Note: the PDK is modified. The flow below ran on ASAP7 with modified .lib files, in which the cells' delays, pin capacitances and power were randomly rescaled. The results are therefore not those of the original ASAP7. The other PDK files (.lef, .gds, wire RC) are unchanged.

--- config.mk ---
export PLATFORM = asap7
export DESIGN_NAME = gray_counter_ctrl
export DESIGN_NICKNAME = d
export VERILOG_FILES = /design/src/rtl/gray_ctrl_pkg.sv /design/src/rtl/gray_updown_core.sv /design/src/rtl/gray_counter_ctrl.sv
export SDC_FILE = /design/constraint.sdc
export NUM_CORES = 1
export LEC_CHECK = 0
export ABC_CLOCK_PERIOD_IN_PS = 110
export BC_NLDM_LIB_FILES = /design/modified/asap7sc7p5t_AO_RVT_FF_nldm_211120.lib /design/modified/asap7sc7p5t_INVBUF_RVT_FF_nldm_220122.lib /design/modified/asap7sc7p5t_OA_RVT_FF_nldm_211120.lib /design/modified/asap7sc7p5t_SIMPLE_RVT_FF_nldm_211120.lib /design/modified/asap7sc7p5t_SEQ_RVT_FF_nldm_220123.lib
export BUFFER_PORTS_ARGS = -buffer_cell BUFx2_ASAP7_75t_R
export CORE_MARGIN = 2.5
export CORE_UTILIZATION = 48
export CORNER = BC
export CTS_CLUSTER_DIAMETER = 8
export DETAILED_ROUTE_END_ITERATION = 16
export PLACE_DENSITY = 0.75
export REMOVE_ABC_BUFFERS = 1
export SETUP_SLACK_MARGIN = 2.0
export SYNTH_ARGS = -nofsm -noshare
export SYNTH_HDL_FRONTEND = slang
export SYNTH_HIERARCHICAL = 1
export SYNTH_MINIMUM_KEEP_SIZE = 0
export SYNTH_SLANG_ARGS = --single-unit
--- constraint.sdc ---
# times in ps, capacitances in fF
create_clock -name clk -period 110 [get_ports clk]
set_input_delay 5.5 -clock clk [delete_from_list [all_inputs] [get_ports clk]]
set_output_delay 5.5 -clock clk [all_outputs]
set_load 2 [all_outputs]
--- src/rtl/gray_ctrl_pkg.sv ---
// Shared types and helpers for the Gray-code counter sequencer.
package gray_ctrl_pkg;

   typedef enum logic [1:0] {
      IDLE = 2'd0,
      RUN  = 2'd1,
      HOLD = 2'd2,
      DONE = 2'd3
   } state_e;

   localparam logic DIR_UP   = 1'b1;
   localparam logic DIR_DOWN = 1'b0;

   localparam int MAX_W = 32;

   // Binary-to-Gray conversion of the low 'width' bits; bits above 'width' are cleared.
   function automatic logic [MAX_W-1:0] bin2gray(input logic [MAX_W-1:0] bin,
                                                 input int unsigned      width);
      logic [MAX_W-1:0] mask;
      if (width >= MAX_W) mask = '1;
      else                mask = (MAX_W'(1) << width) - MAX_W'(1);
      return (bin ^ (bin >> 1)) & mask;
   endfunction

endpackage

--- src/rtl/gray_updown_core.sv ---
// Binary up/down counter (natural wrap over 2**W) with registered Gray-code output.
module gray_updown_core
   import gray_ctrl_pkg::*;
#(
   parameter int W = 3
) (
   input  logic         clk,
   input  logic         rst,
   input  logic         en,
   input  logic         dir,
   output logic [W-1:0] gray_out
);

   logic [W-1:0] bin_q, bin_d;
   logic [W-1:0] gray_q, gray_d;

   always_comb begin
      bin_d = bin_q;
      if (en) begin
         if (dir == DIR_UP) bin_d = bin_q + W'(1);
         else               bin_d = bin_q - W'(1);
      end
      gray_d = W'(bin2gray(MAX_W'(bin_d), W));
   end

   always_ff @(posedge clk) begin
      if (rst) begin
         bin_q  <= '0;
         gray_q <= '0;
      end else begin
         bin_q  <= bin_d;
         gray_q <= gray_d;
      end
   end

   assign gray_out = gray_q;

endmodule

--- src/rtl/gray_counter_ctrl.sv ---
// Command-driven sequencer stepping a Gray counter N positions with pause/abort.
// Optional adjacency checker compiled in when GRAY_CTRL_CHECK_EN is defined.
module gray_counter_ctrl
   import gray_ctrl_pkg::*;
#(
   parameter int MOD_VALUE = 8,
   parameter int STEP_W    = 8
) (
   input  logic                         clk,
   input  logic                         rst,
   input  logic                         cmd_valid,
   output logic                         cmd_ready,
   input  logic                         cmd_dir,
   input  logic [STEP_W-1:0]            cmd_steps,
   input  logic                         pause,
   input  logic                         abort,
   output logic [$clog2(MOD_VALUE)-1:0] gray_out,
   output logic [STEP_W-1:0]            steps_left,
   output logic                         busy,
   output logic                         done,
   output logic                         err
);

   localparam int W = $clog2(MOD_VALUE);

   state_e              state_q, state_d;
   logic [STEP_W-1:0]   steps_q, steps_d;
   logic                dir_q, dir_d;
   logic                accept;
   logic                active;
   logic                advance;

   assign accept  = cmd_valid & cmd_ready;
   assign active  = (state_q == RUN) || (state_q == HOLD);
   // Abort outranks both pause and the final step.
   assign advance = active & ~pause & ~abort;

   always_ff @(posedge clk) begin
      if (rst) state_q <= IDLE;
      else     state_q <= state_d;
   end

   always_comb begin
      state_d = state_q;
      case (state_q)
         IDLE: begin
            if (accept) state_d = (cmd_steps == '0) ? DONE : RUN;
         end
         RUN, HOLD: begin
            if (abort)                           state_d = DONE;
            else if (pause)                      state_d = HOLD;
            else if (steps_q == STEP_W'(1))      state_d = DONE;
            else                                 state_d = RUN;
         end
         DONE:    state_d = IDLE;
         default: state_d = IDLE;
      endcase
   end

   always_comb begin
      cmd_ready = (state_q == IDLE) & ~rst;
      busy      = active;
      done      = (state_q == DONE);
   end

   always_comb begin
      steps_d = steps_q;
      dir_d   = dir_q;
      if (accept) begin
         steps_d = cmd_steps;
         dir_d   = cmd_dir;
      end else if (advance) begin
         steps_d = steps_q - STEP_W'(1);
      end
   end

   always_ff @(posedge clk) begin
      if (rst) steps_q <= '0;
      else     steps_q <= steps_d;
      dir_q <= dir_d;
   end

   assign steps_left = steps_q;

   gray_updown_core #(.W(W)) u_core (
      .clk      (clk),
      .rst      (rst),
      .en       (advance),
      .dir      (dir_q),
      .gray_out (gray_out)
   );

`ifdef GRAY_CTRL_CHECK_EN
   logic [W-1:0] prev_gray_q;
   logic         adv_q;
   logic         err_q, err_d;

   // The new Gray value lands one cycle after the advance, so compare then.
   always_comb begin
      err_d = err_q;
      if (adv_q && ($countones(prev_gray_q ^ gray_out) != 1)) err_d = 1'b1;
   end

   always_ff @(posedge clk) begin
      if (rst) begin
         err_q <= 1'b0;
         adv_q <= 1'b0;
      end else begin
         err_q <= err_d;
         adv_q <= advance;
      end
      prev_gray_q <= gray_out;
   end

   assign err = err_q;
`else
   assign err = 1'b0;
`endif

endmodule

--- asap7_excerpts/config.mk ---
# Excerpt of asap7/config.mk
# The design's config.mk overrides what is set with ?=.
export DONT_USE_CELLS          = *x1p*_ASAP7* *xp*_ASAP7*
export DONT_USE_CELLS          += SDF* ICG*
export MIN_ROUTING_LAYER       ?= M2
export MIN_CLK_ROUTING_LAYER   ?= M4
export MAX_ROUTING_LAYER       ?= M7
--- asap7_excerpts/tech.lef ---
# Excerpt of asap7/lef/asap7_tech_1x_201209.lef
LAYER M2
  TYPE ROUTING ;
  DIRECTION HORIZONTAL ;
  WIDTH 0.018 ;
  PITCH 0.045 0.036 ;
END M2
LAYER M3
  TYPE ROUTING ;
  DIRECTION VERTICAL ;
  PITCH 0.036 ;
  WIDTH 0.018 ;
END M3
LAYER M4
  TYPE ROUTING ;
  DIRECTION HORIZONTAL ;
  PITCH 0.048 ;
  WIDTH 0.024 ;
END M4
LAYER M5
  TYPE ROUTING ;
  DIRECTION VERTICAL ;
  PITCH 0.048 ;
  WIDTH 0.024 ;
END M5
LAYER M6
  TYPE ROUTING ;
  DIRECTION HORIZONTAL ;
  PITCH 0.064 ;
  WIDTH 0.032 ;
END M6
LAYER M7
  TYPE ROUTING ;
  DIRECTION VERTICAL ;
  PITCH 0.064 ;
  WIDTH 0.032 ;
  TYPE ROUTING ;
  DIRECTION VERTICAL ;
END M7
# Excerpt of asap7/lef/asap7sc7p5t_28_R_1x_220121a.lef
SITE asap7sc7p5t
  CLASS CORE ;
  SIZE 0.054 BY 0.270 ;
END asap7sc7p5t
--- asap7_excerpts/setRC.tcl ---
# Excerpt of asap7/setRC.tcl
# Resistance in kohm and capacitance in fF, per um of wire. Final timing uses extracted values instead.
set_layer_rc -layer M2 -resistance 4.62311E-02 -capacitance 1.84542E-01
set_layer_rc -layer M3 -resistance 3.63251E-02 -capacitance 1.53955E-01
set_layer_rc -layer M4 -resistance 2.03083E-02 -capacitance 1.89434E-01
set_layer_rc -layer M5 -resistance 1.93005E-02 -capacitance 1.71593E-01
set_layer_rc -layer M6 -resistance 1.18619E-02 -capacitance 1.76146E-01
set_layer_rc -layer M7 -resistance 1.25311E-02 -capacitance 1.47030E-01
set_wire_rc -signal -resistance 3.23151E-02 -capacitance 1.73323E-01
set_wire_rc -clock -resistance 5.13971E-02 -capacitance 1.44549E-01
--- asap7_excerpts/modified/cells.lib ---
/* modified .lib (not the original values) */
/* Excerpt of the modified library that the flow read. Cells: for some kinds of gate, the type with
   the most total area after synthesis of the first run. Some cells of the worst setup path after
   layout of the first run are included. Some of that path's arcs have their delay table, with only
   the index points near the path's slews and loads. Where several tables fit an arc's edges, the
   slowest sets its delay; tables that set no delay on this path are left out. Further tables are
   examples, with their first few index points only. Units and nominal conditions, the same in each
   file, are given once. Other cells, attributes and tables are omitted. */
/* /design/modified/asap7sc7p5t_AO_RVT_FF_nldm_211120.lib (modified) */
library (asap7sc7p5t_AO_RVT_FF_nldm_211120) {
  delay_model : table_lookup;
  capacitive_load_unit (1,ff);
  leakage_power_unit : "1pW";
  time_unit : "1ps";
  voltage_unit : "1V";
  nom_voltage : 0.77;
  lu_table_template (delay_template_7x7_x1) {
    variable_1 : input_net_transition;
    variable_2 : total_output_net_capacitance;
  }
  cell (AOI21x1_ASAP7_75t_R) {
    area : 0.11664;
    leakage_power () {
      value : 62.2103;
    }
    pin (Y) {
      direction : output;
      function : "(!A1 * !B) + (!A2 * !B)";
      max_capacitance : 23.04;
      timing () {
        related_pin : "A1";
        timing_sense : negative_unate;
        timing_type : combinational;
        cell_rise (delay_template_7x7_x1) {
          index_1 ("5, 10, 20");
          index_2 ("0.36, 0.72");
          values ( \
            "3.58088, 4.20262", \
            "4.14501, 4.83619", \
            "4.91683, 5.71269" \
          );
        }
      }
    }
    pin (A1) {
      direction : input;
      capacitance : 1.25219;
      rise_capacitance : 1.23551;
      fall_capacitance : 1.25219;
    }
    pin (A2) {
      direction : input;
      capacitance : 1.10067;
      rise_capacitance : 1.09973;
      fall_capacitance : 1.10067;
    }
    pin (B) {
      direction : input;
      capacitance : 1.25404;
      rise_capacitance : 1.25404;
      fall_capacitance : 1.25152;
    }
  }
}
/* /design/modified/asap7sc7p5t_INVBUF_RVT_FF_nldm_220122.lib (modified) */
library (asap7sc7p5t_INVBUF_RVT_FF_nldm_211120) {
  lu_table_template (delay_template_7x7_x1) {
    variable_1 : input_net_transition;
    variable_2 : total_output_net_capacitance;
  }
  power_lut_template (power_template_7x7_x1) {
    variable_1 : input_transition_time;
    variable_2 : total_output_net_capacitance;
  }
  cell (BUFx2_ASAP7_75t_R) {
    area : 0.0729;
    leakage_power () {
      value : 87.8484;
    }
    pin (Y) {
      direction : output;
      function : "A";
      max_capacitance : 92.16;
      timing () {
        related_pin : "A";
        timing_sense : positive_unate;
        timing_type : combinational;
        cell_rise (delay_template_7x7_x1) {
          index_1 ("5, 10, 20");
          index_2 ("1.44, 2.88");
          values ( \
            "7.6998, 9.08748", \
            "8.625, 10.0091", \
            "10.2646, 11.6401" \
          );
        }
      }
    }
    pin (A) {
      direction : input;
      capacitance : 0.623205;
      rise_capacitance : 0.623205;
      fall_capacitance : 0.622842;
    }
  }
  cell (INVx1_ASAP7_75t_R) {
    area : 0.04374;
    leakage_power () {
      value : 21.5267;
    }
    pin (Y) {
      direction : output;
      function : "!A";
      max_capacitance : 46.08;
      internal_power () {
        related_pin : "A";
        rise_power (power_template_7x7_x1) {
          index_1 ("5, 10, 20");
          index_2 ("0.72, 1.44");
          values ( \
            "0.106158, 0.109332", \
            "0.102211, 0.104122", \
            "0.10359, 0.104336" \
          );
        }
      }
    }
    pin (A) {
      direction : input;
      capacitance : 0.717902;
      rise_capacitance : 0.717862;
      fall_capacitance : 0.717902;
    }
  }
  cell (INVx3_ASAP7_75t_R) {
    area : 0.0729;
    pin (Y) {
      direction : output;
      function : "!A";
      max_capacitance : 92.16;
      timing () {
        related_pin : "A";
        timing_sense : negative_unate;
        timing_type : combinational;
        cell_fall (delay_template_7x7_x1) {
          index_1 ("10, 20");
          index_2 ("5.76, 11.52");
          values ( \
            "5.21939, 7.7923", \
            "6.71025, 9.69308" \
          );
        }
      }
    }
    pin (A) {
      direction : input;
      capacitance : 2.05742;
      rise_capacitance : 2.0566;
      fall_capacitance : 2.05742;
    }
  }
}
/* /design/modified/asap7sc7p5t_OA_RVT_FF_nldm_211120.lib (modified) */
library (asap7sc7p5t_OA_RVT_FF_nldm_211120) {
  lu_table_template (delay_template_7x7_x1) {
    variable_1 : input_net_transition;
    variable_2 : total_output_net_capacitance;
  }
  power_lut_template (power_template_7x7_x1) {
    variable_1 : input_transition_time;
    variable_2 : total_output_net_capacitance;
  }
  cell (OA21x2_ASAP7_75t_R) {
    area : 0.10206;
    leakage_power () {
      value : 86.4269;
    }
    pin (Y) {
      direction : output;
      function : "(A1 * B) + (A2 * B)";
      max_capacitance : 92.16;
      timing () {
        related_pin : "B";
        timing_sense : positive_unate;
        timing_type : combinational;
        when : "(A1 * !A2)";
        cell_rise (delay_template_7x7_x1) {
          index_1 ("5, 10, 20");
          index_2 ("1.44, 2.88");
          values ( \
            "12.9765, 15.0172", \
            "13.711, 15.7504", \
            "15.1453, 17.1818" \
          );
        }
      }
      internal_power () {
        related_pin : "B";
        when : "(!A1 * A2)";
        rise_power (power_template_7x7_x1) {
          index_1 ("5, 10, 20");
          index_2 ("1.44, 2.88");
          values ( \
            "0.227733, 0.238272", \
            "0.221545, 0.231384", \
            "0.216556, 0.223598" \
          );
        }
      }
    }
    pin (A1) {
      direction : input;
      capacitance : 0.537971;
      rise_capacitance : 0.530804;
      fall_capacitance : 0.537971;
    }
    pin (A2) {
      direction : input;
      capacitance : 0.564186;
      rise_capacitance : 0.564186;
      fall_capacitance : 0.564126;
    }
    pin (B) {
      direction : input;
      capacitance : 0.553599;
      rise_capacitance : 0.553599;
      fall_capacitance : 0.547449;
    }
  }
}
/* /design/modified/asap7sc7p5t_SIMPLE_RVT_FF_nldm_211120.lib (modified) */
library (asap7sc7p5t_SIMPLE_RVT_FF_nldm_250407) {
  lu_table_template (delay_template_7x7) {
    variable_1 : input_net_transition;
    variable_2 : total_output_net_capacitance;
  }
  cell (AND2x2_ASAP7_75t_R) {
    area : 0.08748;
    cell_leakage_power : 63.9726;
    leakage_power () {
      value : 63.9726;
    }
    pin (Y) {
      direction : output;
      function : "(A * B)";
      max_capacitance : 92.16;
    }
    pin (A) {
      direction : input;
      capacitance : 0.599459;
      rise_capacitance : 0.599459;
      fall_capacitance : 0.58749;
    }
    pin (B) {
      direction : input;
      capacitance : 0.611632;
      rise_capacitance : 0.610707;
      fall_capacitance : 0.611632;
    }
  }
  cell (AND2x4_ASAP7_75t_R) {
    area : 0.1458;
    pin (Y) {
      direction : output;
      function : "(A * B)";
      max_capacitance : 184.32;
      timing () {
        related_pin : "B";
        timing_sense : positive_unate;
        timing_type : combinational;
        cell_rise (delay_template_7x7) {
          index_1 ("10, 20, 40");
          index_2 ("2.88, 5.76");
          values ( \
            "12.7152, 14.7587", \
            "14.8293, 16.8849", \
            "17.5772, 19.6615" \
          );
        }
      }
    }
    pin (A) {
      direction : input;
      capacitance : 1.19599;
      rise_capacitance : 1.19599;
      fall_capacitance : 1.17202;
    }
    pin (B) {
      direction : input;
      capacitance : 1.15254;
      rise_capacitance : 1.15049;
      fall_capacitance : 1.15254;
    }
  }
  cell (NAND2x1_ASAP7_75t_R) {
    area : 0.08748;
    cell_leakage_power : 54.7671;
    leakage_power () {
      value : 54.7671;
    }
    pin (Y) {
      direction : output;
      function : "(!A) + (!B)";
      max_capacitance : 46.08;
    }
    pin (A) {
      direction : input;
      capacitance : 1.23004;
      rise_capacitance : 1.23004;
      fall_capacitance : 1.19165;
    }
    pin (B) {
      direction : input;
      capacitance : 1.23183;
      rise_capacitance : 1.22999;
      fall_capacitance : 1.23183;
    }
  }
  cell (NAND2x2_ASAP7_75t_R) {
    area : 0.1458;
    pin (Y) {
      direction : output;
      function : "(!A) + (!B)";
      max_capacitance : 92.16;
      timing () {
        related_pin : "B";
        timing_sense : negative_unate;
        timing_type : combinational;
        cell_rise (delay_template_7x7) {
          index_1 ("5, 10, 20");
          index_2 ("1.44, 2.88, 5.76");
          values ( \
            "4.31293, 5.74089, 8.45451", \
            "5.38762, 6.82849, 9.55502", \
            "6.9158, 8.81606, 11.8442" \
          );
        }
      }
    }
    pin (A) {
      direction : input;
      capacitance : 2.39296;
      rise_capacitance : 2.39296;
      fall_capacitance : 2.32126;
    }
    pin (B) {
      direction : input;
      capacitance : 2.53281;
      rise_capacitance : 2.52846;
      fall_capacitance : 2.53281;
    }
  }
  cell (NOR2x1_ASAP7_75t_R) {
    area : 0.08748;
    cell_leakage_power : 46.3316;
    leakage_power () {
      value : 46.3316;
    }
    pin (Y) {
      direction : output;
      function : "(!A * !B)";
      max_capacitance : 46.08;
      timing () {
        related_pin : "A";
        timing_sense : negative_unate;
        timing_type : combinational;
        cell_rise (delay_template_7x7) {
          index_1 ("5, 10, 20");
          index_2 ("0.72, 1.44, 2.88");
          values ( \
            "3.36357, 4.30004, 6.13166", \
            "3.96774, 4.9341, 6.77489", \
            "4.74611, 5.89828, 7.94368" \
          );
        }
      }
    }
    pin (A) {
      direction : input;
      capacitance : 1.26375;
      rise_capacitance : 1.22119;
      fall_capacitance : 1.26375;
    }
    pin (B) {
      direction : input;
      capacitance : 1.28086;
      rise_capacitance : 1.28086;
      fall_capacitance : 1.27859;
    }
  }
  cell (OR3x1_ASAP7_75t_R) {
    area : 0.08748;
    cell_leakage_power : 50.9647;
    leakage_power () {
      value : 50.9647;
    }
    pin (Y) {
      direction : output;
      function : "(A) + (B) + (C)";
      max_capacitance : 46.08;
      timing () {
        related_pin : "A";
        timing_sense : positive_unate;
        timing_type : combinational;
        cell_rise (delay_template_7x7) {
          index_1 ("5, 10, 20");
          index_2 ("0.72, 1.44, 2.88");
          values ( \
            "4.99277, 6.03305, 7.9829", \
            "5.6961, 6.7377, 8.6913", \
            "6.6568, 7.7134, 9.69375" \
          );
        }
      }
    }
    pin (A) {
      direction : input;
      capacitance : 0.68638;
      rise_capacitance : 0.68638;
      fall_capacitance : 0.68509;
    }
    pin (B) {
      direction : input;
      capacitance : 0.643846;
      rise_capacitance : 0.631533;
      fall_capacitance : 0.643846;
    }
    pin (C) {
      direction : input;
      capacitance : 0.678581;
      rise_capacitance : 0.664821;
      fall_capacitance : 0.678581;
    }
  }
  cell (TIELOx1_ASAP7_75t_R) {
    area : 0.04374;
    cell_leakage_power : 0.857512;
    leakage_power () {
      value : 0.857512;
    }
    pin (L) {
      direction : output;
      function : "0";
    }
  }
  cell (XNOR2x1_ASAP7_75t_R) {
    area : 0.17496;
    cell_leakage_power : 104.701;
    leakage_power () {
      value : 104.701;
    }
    pin (Y) {
      direction : output;
      function : "(A * B) + (!A * !B)";
      max_capacitance : 46.08;
      timing () {
        related_pin : "A";
        timing_sense : positive_unate;
        timing_type : combinational;
        when : "B";
        cell_rise (delay_template_7x7) {
          index_1 ("5, 10, 20");
          index_2 ("1.44, 2.88, 5.76, 11.52");
          values ( \
            "11.4631, 13.2383, 16.3141, 21.998", \
            "12.475, 14.2549, 17.3452, 23.0448", \
            "14.416, 16.2114, 19.3286, 25.0404" \
          );
        }
      }
      timing () {
        related_pin : "B";
        timing_sense : positive_unate;
        timing_type : combinational;
        when : "A";
        cell_rise (delay_template_7x7) {
          index_1 ("5, 10");
          index_2 ("0.72, 1.44");
          values ( \
            "10.4552, 11.5108", \
            "11.1307, 12.183" \
          );
        }
      }
    }
    pin (A) {
      direction : input;
      capacitance : 1.42904;
      rise_capacitance : 1.39109;
      fall_capacitance : 1.42904;
    }
    pin (B) {
      direction : input;
      capacitance : 1.44435;
      rise_capacitance : 1.43221;
      fall_capacitance : 1.44435;
    }
  }
}
/* /design/modified/asap7sc7p5t_SEQ_RVT_FF_nldm_220123.lib (modified) */
library (asap7sc7p5t_SEQ_RVT_FF_nldm_220123) {
  lu_table_template (delay_template_7x7) {
    variable_1 : input_net_transition;
    variable_2 : total_output_net_capacitance;
  }
  power_lut_template (passive_power_template_7x1) {
    variable_1 : input_transition_time;
  }
  cell (DFFHQNx1_ASAP7_75t_R) {
    area : 0.2916;
    leakage_power () {
      value : 94.9397;
    }
    pin (QN) {
      direction : output;
      function : "IQN";
      max_capacitance : 46.08;
      timing () {
        related_pin : "CLK";
        timing_sense : non_unate;
        timing_type : rising_edge;
        cell_rise (delay_template_7x7) {
          index_1 ("10, 20");
          index_2 ("1.44, 2.88, 5.76");
          values ( \
            "18.9235, 21.5954, 26.0726", \
            "20.2003, 22.8686, 27.3365" \
          );
        }
      }
    }
    pin (CLK) {
      direction : input;
      capacitance : 0.51679;
      rise_capacitance : 0.512275;
      fall_capacitance : 0.51679;
      internal_power () {
        when : "(!D * !QN)";
        fall_power (passive_power_template_7x1) {
          index_1 ("5, 10");
          values ( \
            "0.503657, 0.499592" \
          );
        }
      }
    }
    pin (D) {
      direction : input;
      capacitance : 0.615136;
      rise_capacitance : 0.615136;
      fall_capacitance : 0.613063;
    }
    ff (IQN,IQNN) {
      clocked_on : "CLK";
      next_state : "!D";
    }
  }
}
The following results are with the modified .lib, not the original.
# Cells and area after synthesis of the first run, for the excerpt's cell types
# synth_cells_by_type
cell_type	n	total_area_um2
DFFHQNx1	16	4.666
INVx1	21	0.919
OA21x2	7	0.714
AOI21x1	6	0.700
AND2x2	7	0.612
OR3x1	6	0.525
XNOR2x1	2	0.350
BUFx2	4	0.292
NOR2x1	3	0.262
NAND2x1	2	0.175
AND2x4	1	0.146
NAND2x2	1	0.146
INVx3	1	0.073
TIELOx1	1	0.044
types not in the excerpt (22)	45	5.249
total	123	14.872

# Slew, load and delay along the final worst setup path of the first run
# Extracted parasitics: loads include the wires, and delays are computed at the effective capacitance, not at the whole load.
# layout_path_start
kind	reg2reg
launch_clock_arrival_ps	19.7
# layout_path_arcs
cell_type	pins	edge_in_out	wire_delay_in_ps	input_slew_ps	output_load_fF	cell_delay_ps
DFFHQNx1	CLK->QN	rise->rise	0.0	13.6	2.35	21.0
XNOR2x1	A->Y	rise->rise	0.2	11.4	3.06	14.6
INVx3	A->Y	rise->fall	0.3	17.4	6.04	6.0
AND2x4	A->Y	fall->fall	1.0	9.2	4.86	14.0
NAND2x2	B->Y	fall->rise	0.3	8.2	2.28	5.8
OA21x2	B->Y	rise->rise	0.2	10.1	1.64	13.9
XNOR2x1	B->Y	rise->rise	0.2	7.6	1.42	11.8
AND2x4	B->Y	rise->rise	0.2	10.7	0.68	11.3
# layout_capture
arrival_ps	120.5
t_required_ps	125.6
path_slack_ps	5.2

The following results are with the modified .lib, not the original.
==> results of run 1 <==
-- area by class of cell --
type / instances / share of cell area
multi-input cells: 77 / 0.446
flip-flops and latches: 16 / 0.242
repair buffers: 45 / 0.178
well taps: 38 / 0.0574
inverters: 23 / 0.0544
clock buffers: 4 / 0.0204
tie cells: 1 / 0.00227
-- sequential cells by signal, summed over array words and instances, names as in the netlist --
name and cells:
dir_q 1, state_q 2, steps_left 8, u_core/bin_q 3, u_core/gray_out 2
-- logic make-up (layout without fill, tap and decap cells) --
group                  count (synthesis)  after routing  synth area share
flip-flops                            16             16             0.314
AO/OA/AOI/OAI                         35             35             0.278
AND/OR/NAND/NOR                       38             38             0.249
buffers and inverters                 29             72             0.110
XOR/XNOR                               4              4            0.0461
other                                  1              1           0.00294
-- routing by layer --
layer,global-route usage,part of all wire,up-vias
M1,-,-,507
M2,0.0832,0.37,642
M3,0.0656,0.43,85
M4,0.0256,0.14,17
M5,0.0179,0.057,0
M6,0,0,0
M7,0,0,-
-- synth_stat cells, drive strengths merged --
master  count
INV        23
DFFHQN     16
AND2        8
AND3        7
AO21        7
OA21        7
AOI21       6
BUF         6
OR3         6
AND4        4
OA211       4
NAND2       3
NOR2        3
XNOR2       3
AND5        2
AO221       2
AO32        2
AOI221      2
OAI21       2
OR2         2
OR5         2
AO22        1
AOI211      1
AOI22       1
NOR3        1
TIELO       1
XOR2        1
-- metrics by stage --
stage                     worst slack (ps)  hold WS, ps  instance area (sq um)  utilization
final                                 5.16        0.669                   19.3        0.683
after global routing                  3.00        0.209                   19.3        0.683
after CTS                             2.73        0.314                   19.2        0.681
after detailed placement              1.32         16.0                   18.3        0.649
after global placement                3.73         16.3                   18.3        0.649
after floorplan                      -12.5         3.25                   14.3            -
-- path summary, 6_finish.rpt --
kind	from	to	slack [ps]	cells after the start
worst min-delay path	cmd_valid	state_q[1]	0.7	3
worst max register to register	state_q[1]	u_core/gray_out[0]	5	7
worst min register to register	u_core/bin_q[2]	u_core/gray_out[1]	30	2
worst max-delay path	state_q[1]	u_core/gray_out[0]	5	7
-- worst max-delay path, stage by stage (launching register included) --
cell	delay (ps)
DFFHQNx1	21
XNOR2x1	15
INVx3	6
AND2x4	14
NAND2x2	6
OA21x2	14
XNOR2x1	12
AND2x4	11
-- power by group --
part	total (mW)	leakage [nW]	switching (mW)	internal (mW)
clock	0.144	0.286	0.0759	0.0678
combinational	0.242	7.56	0.128	0.114
sequential	0.199	1.64	0.0224	0.177
total	0.586	9.49	0.227	0.359
-- repair_timing --
item / 4_1_cts / 5_1_grt
hold buffers: 7 / 0
gates resized for setup: 0 / 2
endpoints found under the hold margin: 5 / 0
endpoints found under the setup margin: 0 / 2
==> results.sh, run 1 <==
export IMPL_status="finished, final reports clean"
export IMPL_slew_viol_final=0
export IMPL_dp_cells=193
export IMPL_cts_tree="done"
export IMPL_final_common_cell="BUFx2"
export IMPL_worstPathMaxFanout=7
export IMPL_final_layout_size_suffix_gt1_frac=0.470
export IMPL_end_kind="flop"
export IMPL_core_region_area_sq_um=28.3
export IMPL_power_density_nw_per_um2=30300
export IMPL_layout_min_cycle_time_ps=105
export IMPL_clock_path_buffers=2
export IMPL_fmax_mhz=9540
export IMPL_hold_viol=0
export IMPL_numCtsBuffers=3
export IMPL_seq_area_sq_um=4.67
export IMPL_drt_iter0_drc=19
export IMPL_dp_hpwl_microns=289
export IMPL_grt_max_degree=11
export IMPL_final_cell_mix="BUFx2, INVx1, DFFHQNx1"
export IMPL_final_net_count=181
export IMPL_synthesis_instances=123
export IMPL_dieWidth_microns=10.6
export IMPL_clock_sinks=16
export IMPL_setup_tns_ps=0
export IMPL_wl_m3_microns=150
export IMPL_ys_seq_elements=16
export IMPL_worstPathArrival_ps=120
export IMPL_wire_per_inst_microns=1.71
export IMPL_worstSetupPathType="reg -> reg"
export IMPL_dieArea_sq_um=112
export IMPL_worst_pin_slew_ps=25.4
export IMPL_setup_violations=0
export IMPL_grt_pass1_wl_microns=561
export IMPL_fillers=171
export IMPL_power_leakage_nw=9.49
export IMPL_clk_pin_slew_ps=14
export IMPL_power_total_uw=586
export IMPL_post_cts_setup_buffer_count=0
export IMPL_dr_total_vias=1251
export IMPL_insertion_delay_ps=20
export IMPL_drc=0
export IMPL_initial_core_util=0.526
export IMPL_htreeDepth=1
export IMPL_ant_nets=0
export IMPL_startpoint_type="flop"
export IMPL_finalClockSkew_ps=1.53
export IMPL_slew_headroom=0.921
export IMPL_holdCritPathClass="in -> reg"
export IMPL_grtUsageTotal=0.0390
export IMPL_synth_cell_types=36
export IMPL_maxCapViolCount=0
export IMPL_n_antenna_cell=0
export IMPL_syn_area_per_cell_sq_um=0.121
export IMPL_grt_overflow=0
export IMPL_cp_required_ps=126
export IMPL_yosys_area_top_type="DFFHQNx1"
export IMPL_dr_pass1_iters=2
export IMPL_grt_pass1_vias=1161
export IMPL_grt_setup_unrepaired="no"
export IMPL_pin_count=29
export IMPL_wl_microns=348
export IMPL_synth_area_top_cells="DFFHQNx1, INVx1, OA21x2"
export IMPL_place_congestion=0.487
export IMPL_netlist_area_sq_um=14.9
export IMPL_clockRootBuffer="BUFx2"
export IMPL_ys_seq_area_frac=0.314
export IMPL_placement_rows=19
export IMPL_area_growth_pct=29.8
export IMPL_die_h_microns=10.6
export IMPL_multi_input_area_sq_um=8.60
export IMPL_stdcell_count=204
export IMPL_port_buffers=27
export IMPL_synth_top_cell_area_share=0.314
export IMPL_wl_m2_microns=128
export IMPL_vias_per_cell=6.13
export IMPL_peakVddDrop_v=0.0170
export IMPL_ys_warnings_count=33
export IMPL_post_route_period_util=0.953
export IMPL_dr_wl_m4_microns=49
No activity file was read; power rests on OpenSTA's default activity.
==> run 2, diff against run 1 <==
==> constraint.sdc (replaced) <==
# times in ps, capacitances in fF
create_clock -name clk -period 110 [get_ports clk]
set_input_delay 22 -clock clk [delete_from_list [all_inputs] [get_ports clk]]
set_output_delay 22 -clock clk [all_outputs]
set_load 2 [all_outputs]
The following results are with the modified .lib, not the original.
==> results.sh, run 2 (synthesized netlist as in run 1, its figures left out) <==
export IMPL_status="finished, final reports clean"
export IMPL_design_area_sq_um=19.4
export IMPL_whs_ps=11.9
export IMPL_peakVddDrop_v=0.0146
export IMPL_numCtsBuffers=3
export IMPL_grt_overflow=0
export IMPL_slew_viol_final=0
export IMPL_port_buffers=27
export IMPL_worstSetupPathType="reg -> reg"
export IMPL_htreeDepth=1
export IMPL_wl_microns=340
export IMPL_dr_total_vias=1209
export IMPL_placement_rows=19
export IMPL_ff2ff_path_depth=7
export IMPL_clock_sinks=16
export IMPL_vias_per_cell=5.96
export IMPL_dieWidth_microns=10.6
export IMPL_slew_headroom=0.906
export IMPL_hp_start="cmd_steps[2]"
export IMPL_final_cell_mix="BUFx2, INVx1, BUFx3"
export IMPL_largest_reg_flops=8
export IMPL_hold_depth=3
export IMPL_pin_count=29
export IMPL_power_density_nw_per_um2=30600
export IMPL_insertion_delay_ps=20
export IMPL_power_leakage_nw=9.83
export IMPL_postCtsHoldBufs=0
export IMPL_worst_pin_slew_ps=30.0
export IMPL_core_region_area_sq_um=28.3
export IMPL_dp_slack_ps=4.29
export IMPL_dr_wl_m4_microns=51
export IMPL_final_net_count=180
export IMPL_dr_pass1_iters=2
export IMPL_dp_hpwl_microns=284
export IMPL_setup_violations=0
export IMPL_setup_tns_ps=0
export IMPL_drt_iter0_drc=56
export IMPL_maxCapViolCount=0
export IMPL_grt_pass1_vias=1167
export IMPL_drc=0
export IMPL_cp_required_ps=127
export IMPL_initial_core_util=0.526
export IMPL_postPlaceCellArea_sq_um=18.5
export IMPL_crit_start="state_q[0]"
export IMPL_dieArea_sq_um=112
export IMPL_grtUsageTotal=0.0374
export IMPL_fillers=163
export IMPL_clk_pin_slew_ps=14
export IMPL_wire_per_inst_microns=1.67
export IMPL_worstPathArrival_ps=123
export IMPL_final_layout_size_suffix_gt1_frac=0.461
export IMPL_hold_viol=0
export IMPL_holdCritPathClass="in -> reg"
export IMPL_grt_pass1_wl_microns=534
export IMPL_cts_tree="done"
export IMPL_post_route_period_util=0.959
export IMPL_startpoint_type="flop"
export IMPL_n_antenna_cell=0
export IMPL_ant_nets=0
export IMPL_fin_util=0.685
export IMPL_end_kind="flop"
export IMPL_worstPathMaxFanout=5
export IMPL_grt_max_degree=11
export IMPL_finalClockSkew_ps=1.53
export IMPL_area_growth_pct=30.2
export IMPL_fmax_mhz=9480
export IMPL_regToRegStartpoint="state_q[0]"
export IMPL_worst_slack_ps=4.48
export IMPL_layout_min_cycle_time_ps=106
export IMPL_final_common_cell="BUFx2"
export IMPL_die_h_microns=10.6
export IMPL_wl_m3_microns=143
export IMPL_place_congestion=0.504
export IMPL_wl_m2_microns=124
export IMPL_grt_setup_unrepaired="yes"
export IMPL_clockRootBuffer="BUFx2"
export IMPL_clock_path_buffers=2
## run 2: cell count changes in the layout (fill, tap and decap cells not counted)
cell,before,now
BUFx2,37,30
BUFx3,11,17
AND2x2,6,5
AND2x4,2,3
AND3x1,6,7
AND3x2,1,0
## run 2: final timing paths
check        slack [ps]            end
max                   4  steps_left[7]
min                  12  steps_left[2]
min reg2reg          24  steps_left[6]
max reg2reg           4  steps_left[7]
## run 2: layer usage
layer | global-route usage | up-vias | part of all wire
M7 | 0 | - | 0
M2 | 0.0790 | 598 | 0.36
M6 | 0 | 0 | 0
M4 | 0.0235 | 16 | 0.15
M3 | 0.0634 | 90 | 0.42
M5 | 0.0186 | 0 | 0.065
M1 | - | 505 | -
## run 2: stage by stage
| step | cells | power [mW] |
|---|---|---|
| 2_1_floorplan | 117 | 0.365 |
| 3_3_place_gp | 195 | 0.442 |
| 3_5_place_dp | 195 | 0.444 |
| 4_1_cts | 200 | 0.588 |
| 5_1_grt | 203 | 0.613 |
| 6_report | 203 | 0.592 |
## run 2: area by class of cell
type                            count  area, sq um  area share
Timing Repair Buffer               44         3.46       0.178
Sequential cell                    16         4.67       0.241
Tie cell                            1       0.0437     0.00226
Multi-Input combinational cell     77         8.65       0.447
Inverter                           23         1.05      0.0542
Clock buffer                        4        0.394      0.0203
Tap cell                           38         1.11      0.0572
## run 2: timing repair
item,CTS,global route
endpoints found under the setup margin,1,3
resized for setup,1,1
setup buffers,1,3
## run 2: worst max-delay path, stage by stage (launching register included)
cell and delay [ps]:
DFFHQNx1 19, BUFx3 8, XNOR2x1 13, INVx3 5, BUFx3 9, AND5x1 29
NOR3x1 6, AO221x1 13
## run 2: power breakdown
part	total, mW	switching [mW]	internal (mW)	leakage, nW
clock network	0.144	0.0757	0.0679	0.286
registers	0.198	0.0214	0.177	1.64
logic	0.250	0.130	0.120	7.91
total	0.592	0.227	0.365	9.83
==> run 3, diff against run 2 <==
Settings changed: PLACE_DENSITY 0.75 to 0.77.
The following results are with the modified .lib, not the original.
==> results.sh, run 3 (synthesized netlist as in run 1, its figures left out) <==
export IMPL_status="finished, final reports clean"
export IMPL_cp_required_ps=88
export IMPL_cts_tree="done"
export IMPL_n_antenna_cell=0
export IMPL_grt_pass1_vias=1109
export IMPL_numCtsBuffers=3
export IMPL_path_cells="BUFx3 -> AND2x4 -> AND2x2 -> BUFx2"
export IMPL_initial_core_util=0.526
export IMPL_path_buf_inv=2
export IMPL_clockRootBuffer="BUFx2"
export IMPL_cp_slowest_cell="DFFHQNx1"
export IMPL_grtUsageTotal=0.0378
export IMPL_setup_tns_ps=0
export IMPL_grt_pass1_wl_microns=541
export IMPL_peakVddDrop_v=0.0127
export IMPL_dr_pass1_iters=4
export IMPL_stdcell_count=201
export IMPL_fillers=172
export IMPL_worstPathArrival_ps=83
export IMPL_port_buffers=27
export IMPL_core_region_area_sq_um=28.3
export IMPL_dr_total_vias=1233
export IMPL_layout_min_cycle_time_ps=105
export IMPL_pin_count=29
export IMPL_maxCapViolCount=0
export IMPL_clock_path_buffers=2
export IMPL_max_stage_delay_ps=21
export IMPL_worst_pin_slew_ps=25.0
export IMPL_power_density_nw_per_um2=30500
export IMPL_grt_overflow=0
export IMPL_drt_iter0_drc=21
export IMPL_slew_headroom=0.922
export IMPL_setup_violations=0
export IMPL_placement_rows=19
export IMPL_final_net_count=178
export IMPL_final_layout_size_suffix_gt1_frac=0.454
export IMPL_post_route_period_util=0.954
export IMPL_power_leakage_nw=9.66
export IMPL_wl_microns=350
export IMPL_wire_per_inst_microns=1.74
export IMPL_final_cell_mix="BUFx2, INVx1, DFFHQNx1"
export IMPL_htreeDepth=1
export IMPL_dieArea_sq_um=112
export IMPL_dp_hpwl_microns=293
export IMPL_holdCritPathClass="in -> reg"
export IMPL_fmax_mhz=9530
export IMPL_drc=0
export IMPL_end_kind="output port"
export IMPL_finalClockSkew_ps=2.03
export IMPL_clock_sinks=16
export IMPL_ant_nets=0
export IMPL_postCtsHoldBufs=0
export IMPL_clk_pin_slew_ps=14
export IMPL_dp_cells=194
export IMPL_hold_viol=0
export IMPL_place_congestion=0.497
export IMPL_final_common_cell="BUFx2"
export IMPL_grt_max_degree=11
export IMPL_slew_viol_final=0
export IMPL_crit_family="simple AND/OR/NAND/NOR gates"
export IMPL_dieWidth_microns=10.6
export IMPL_area_growth_pct=29.0
export IMPL_worstPathMaxFanout=4
export IMPL_insertion_delay_ps=20
export IMPL_vias_per_cell=6.13
export IMPL_startpoint_type="flop"
export IMPL_die_h_microns=10.6
export IMPL_largest_reg_flops=8
export IMPL_worstSetupPathType="reg -> out"
export IMPL_grt_setup_unrepaired="no"
-- run 3: changes by cell type in the layout (fill, tap and decap cells not counted), sizes merged --
cell	previous run	this run
BUF	48	46
-- run 3: layout make-up --
type                    instances  area (sq um)  area share
inverters                      23          1.05      0.0547
flip-flops and latches         16          4.67       0.243
multi-input cells              77          8.65       0.451
well taps                      38          1.11      0.0578
tie cells                       1        0.0437     0.00228
repair buffers                 42          3.28       0.171
clock buffers                   4         0.394      0.0205
-- run 3: path summary, 6_finish.rpt --
kind / startpoint / to / slack (ps) / depth (start not counted)
setup reg to reg: state_q[1] / u_core/gray_out[0] / 6 / 7
hold reg to reg: steps_left[6] / steps_left[6] / 25 / 2
hold / removal: cmd_steps[6] / steps_left[6] / 12 / 3
setup / recovery: state_q[1] / cmd_ready / 5 / 4
-- run 3: tightest hold or removal path, delay by kind of cell --
| kind | cells | cell delay (ps) |
|---|---|---|
| AO/OA/AOI/OAI | 2 | 8 |
| buffers and inverters | 1 | 7 |
-- run 3: timing repair --
item,CTS,global route
resized for setup,1,1
setup buffers,0,3
setup endpoints to repair,1,3
endpoints found under the hold margin,0,0
-- run 3: routing by layer --
metal | GRT usage | wire (microns) | vias up
M1 | - | - | 502
M2 | 0.0791 | 128 | 630
M3 | 0.0678 | 156 | 84
M4 | 0.0253 | 52 | 17
M5 | 0.0135 | 13 | 0
M6 | 0 | 0 | 0
M7 | 0 | 0 | -
-- run 3: per-stage QoR --
step,power (mW),cell area [sq um],hold slack (ps),utilization,setup slack [ps]
2_1_floorplan,0.365,14.3,19.8,-,-12.5
3_3_place_gp,0.437,18.4,24.3,0.652,3.41
3_5_place_dp,0.439,18.4,24.2,0.652,2.00
4_1_cts,0.580,18.9,12.0,0.668,2.79
5_1_grt,0.605,19.2,11.5,0.679,2.15
6_report,0.585,19.2,12.2,0.679,5.09
-- run 3: report_power, final --
part,switching (mW),leakage [nW],internal [mW],total (mW)
Sequential,0.0209,1.64,0.177,0.198
Clock,0.0747,0.286,0.0678,0.143
Combinational,0.130,7.74,0.114,0.244
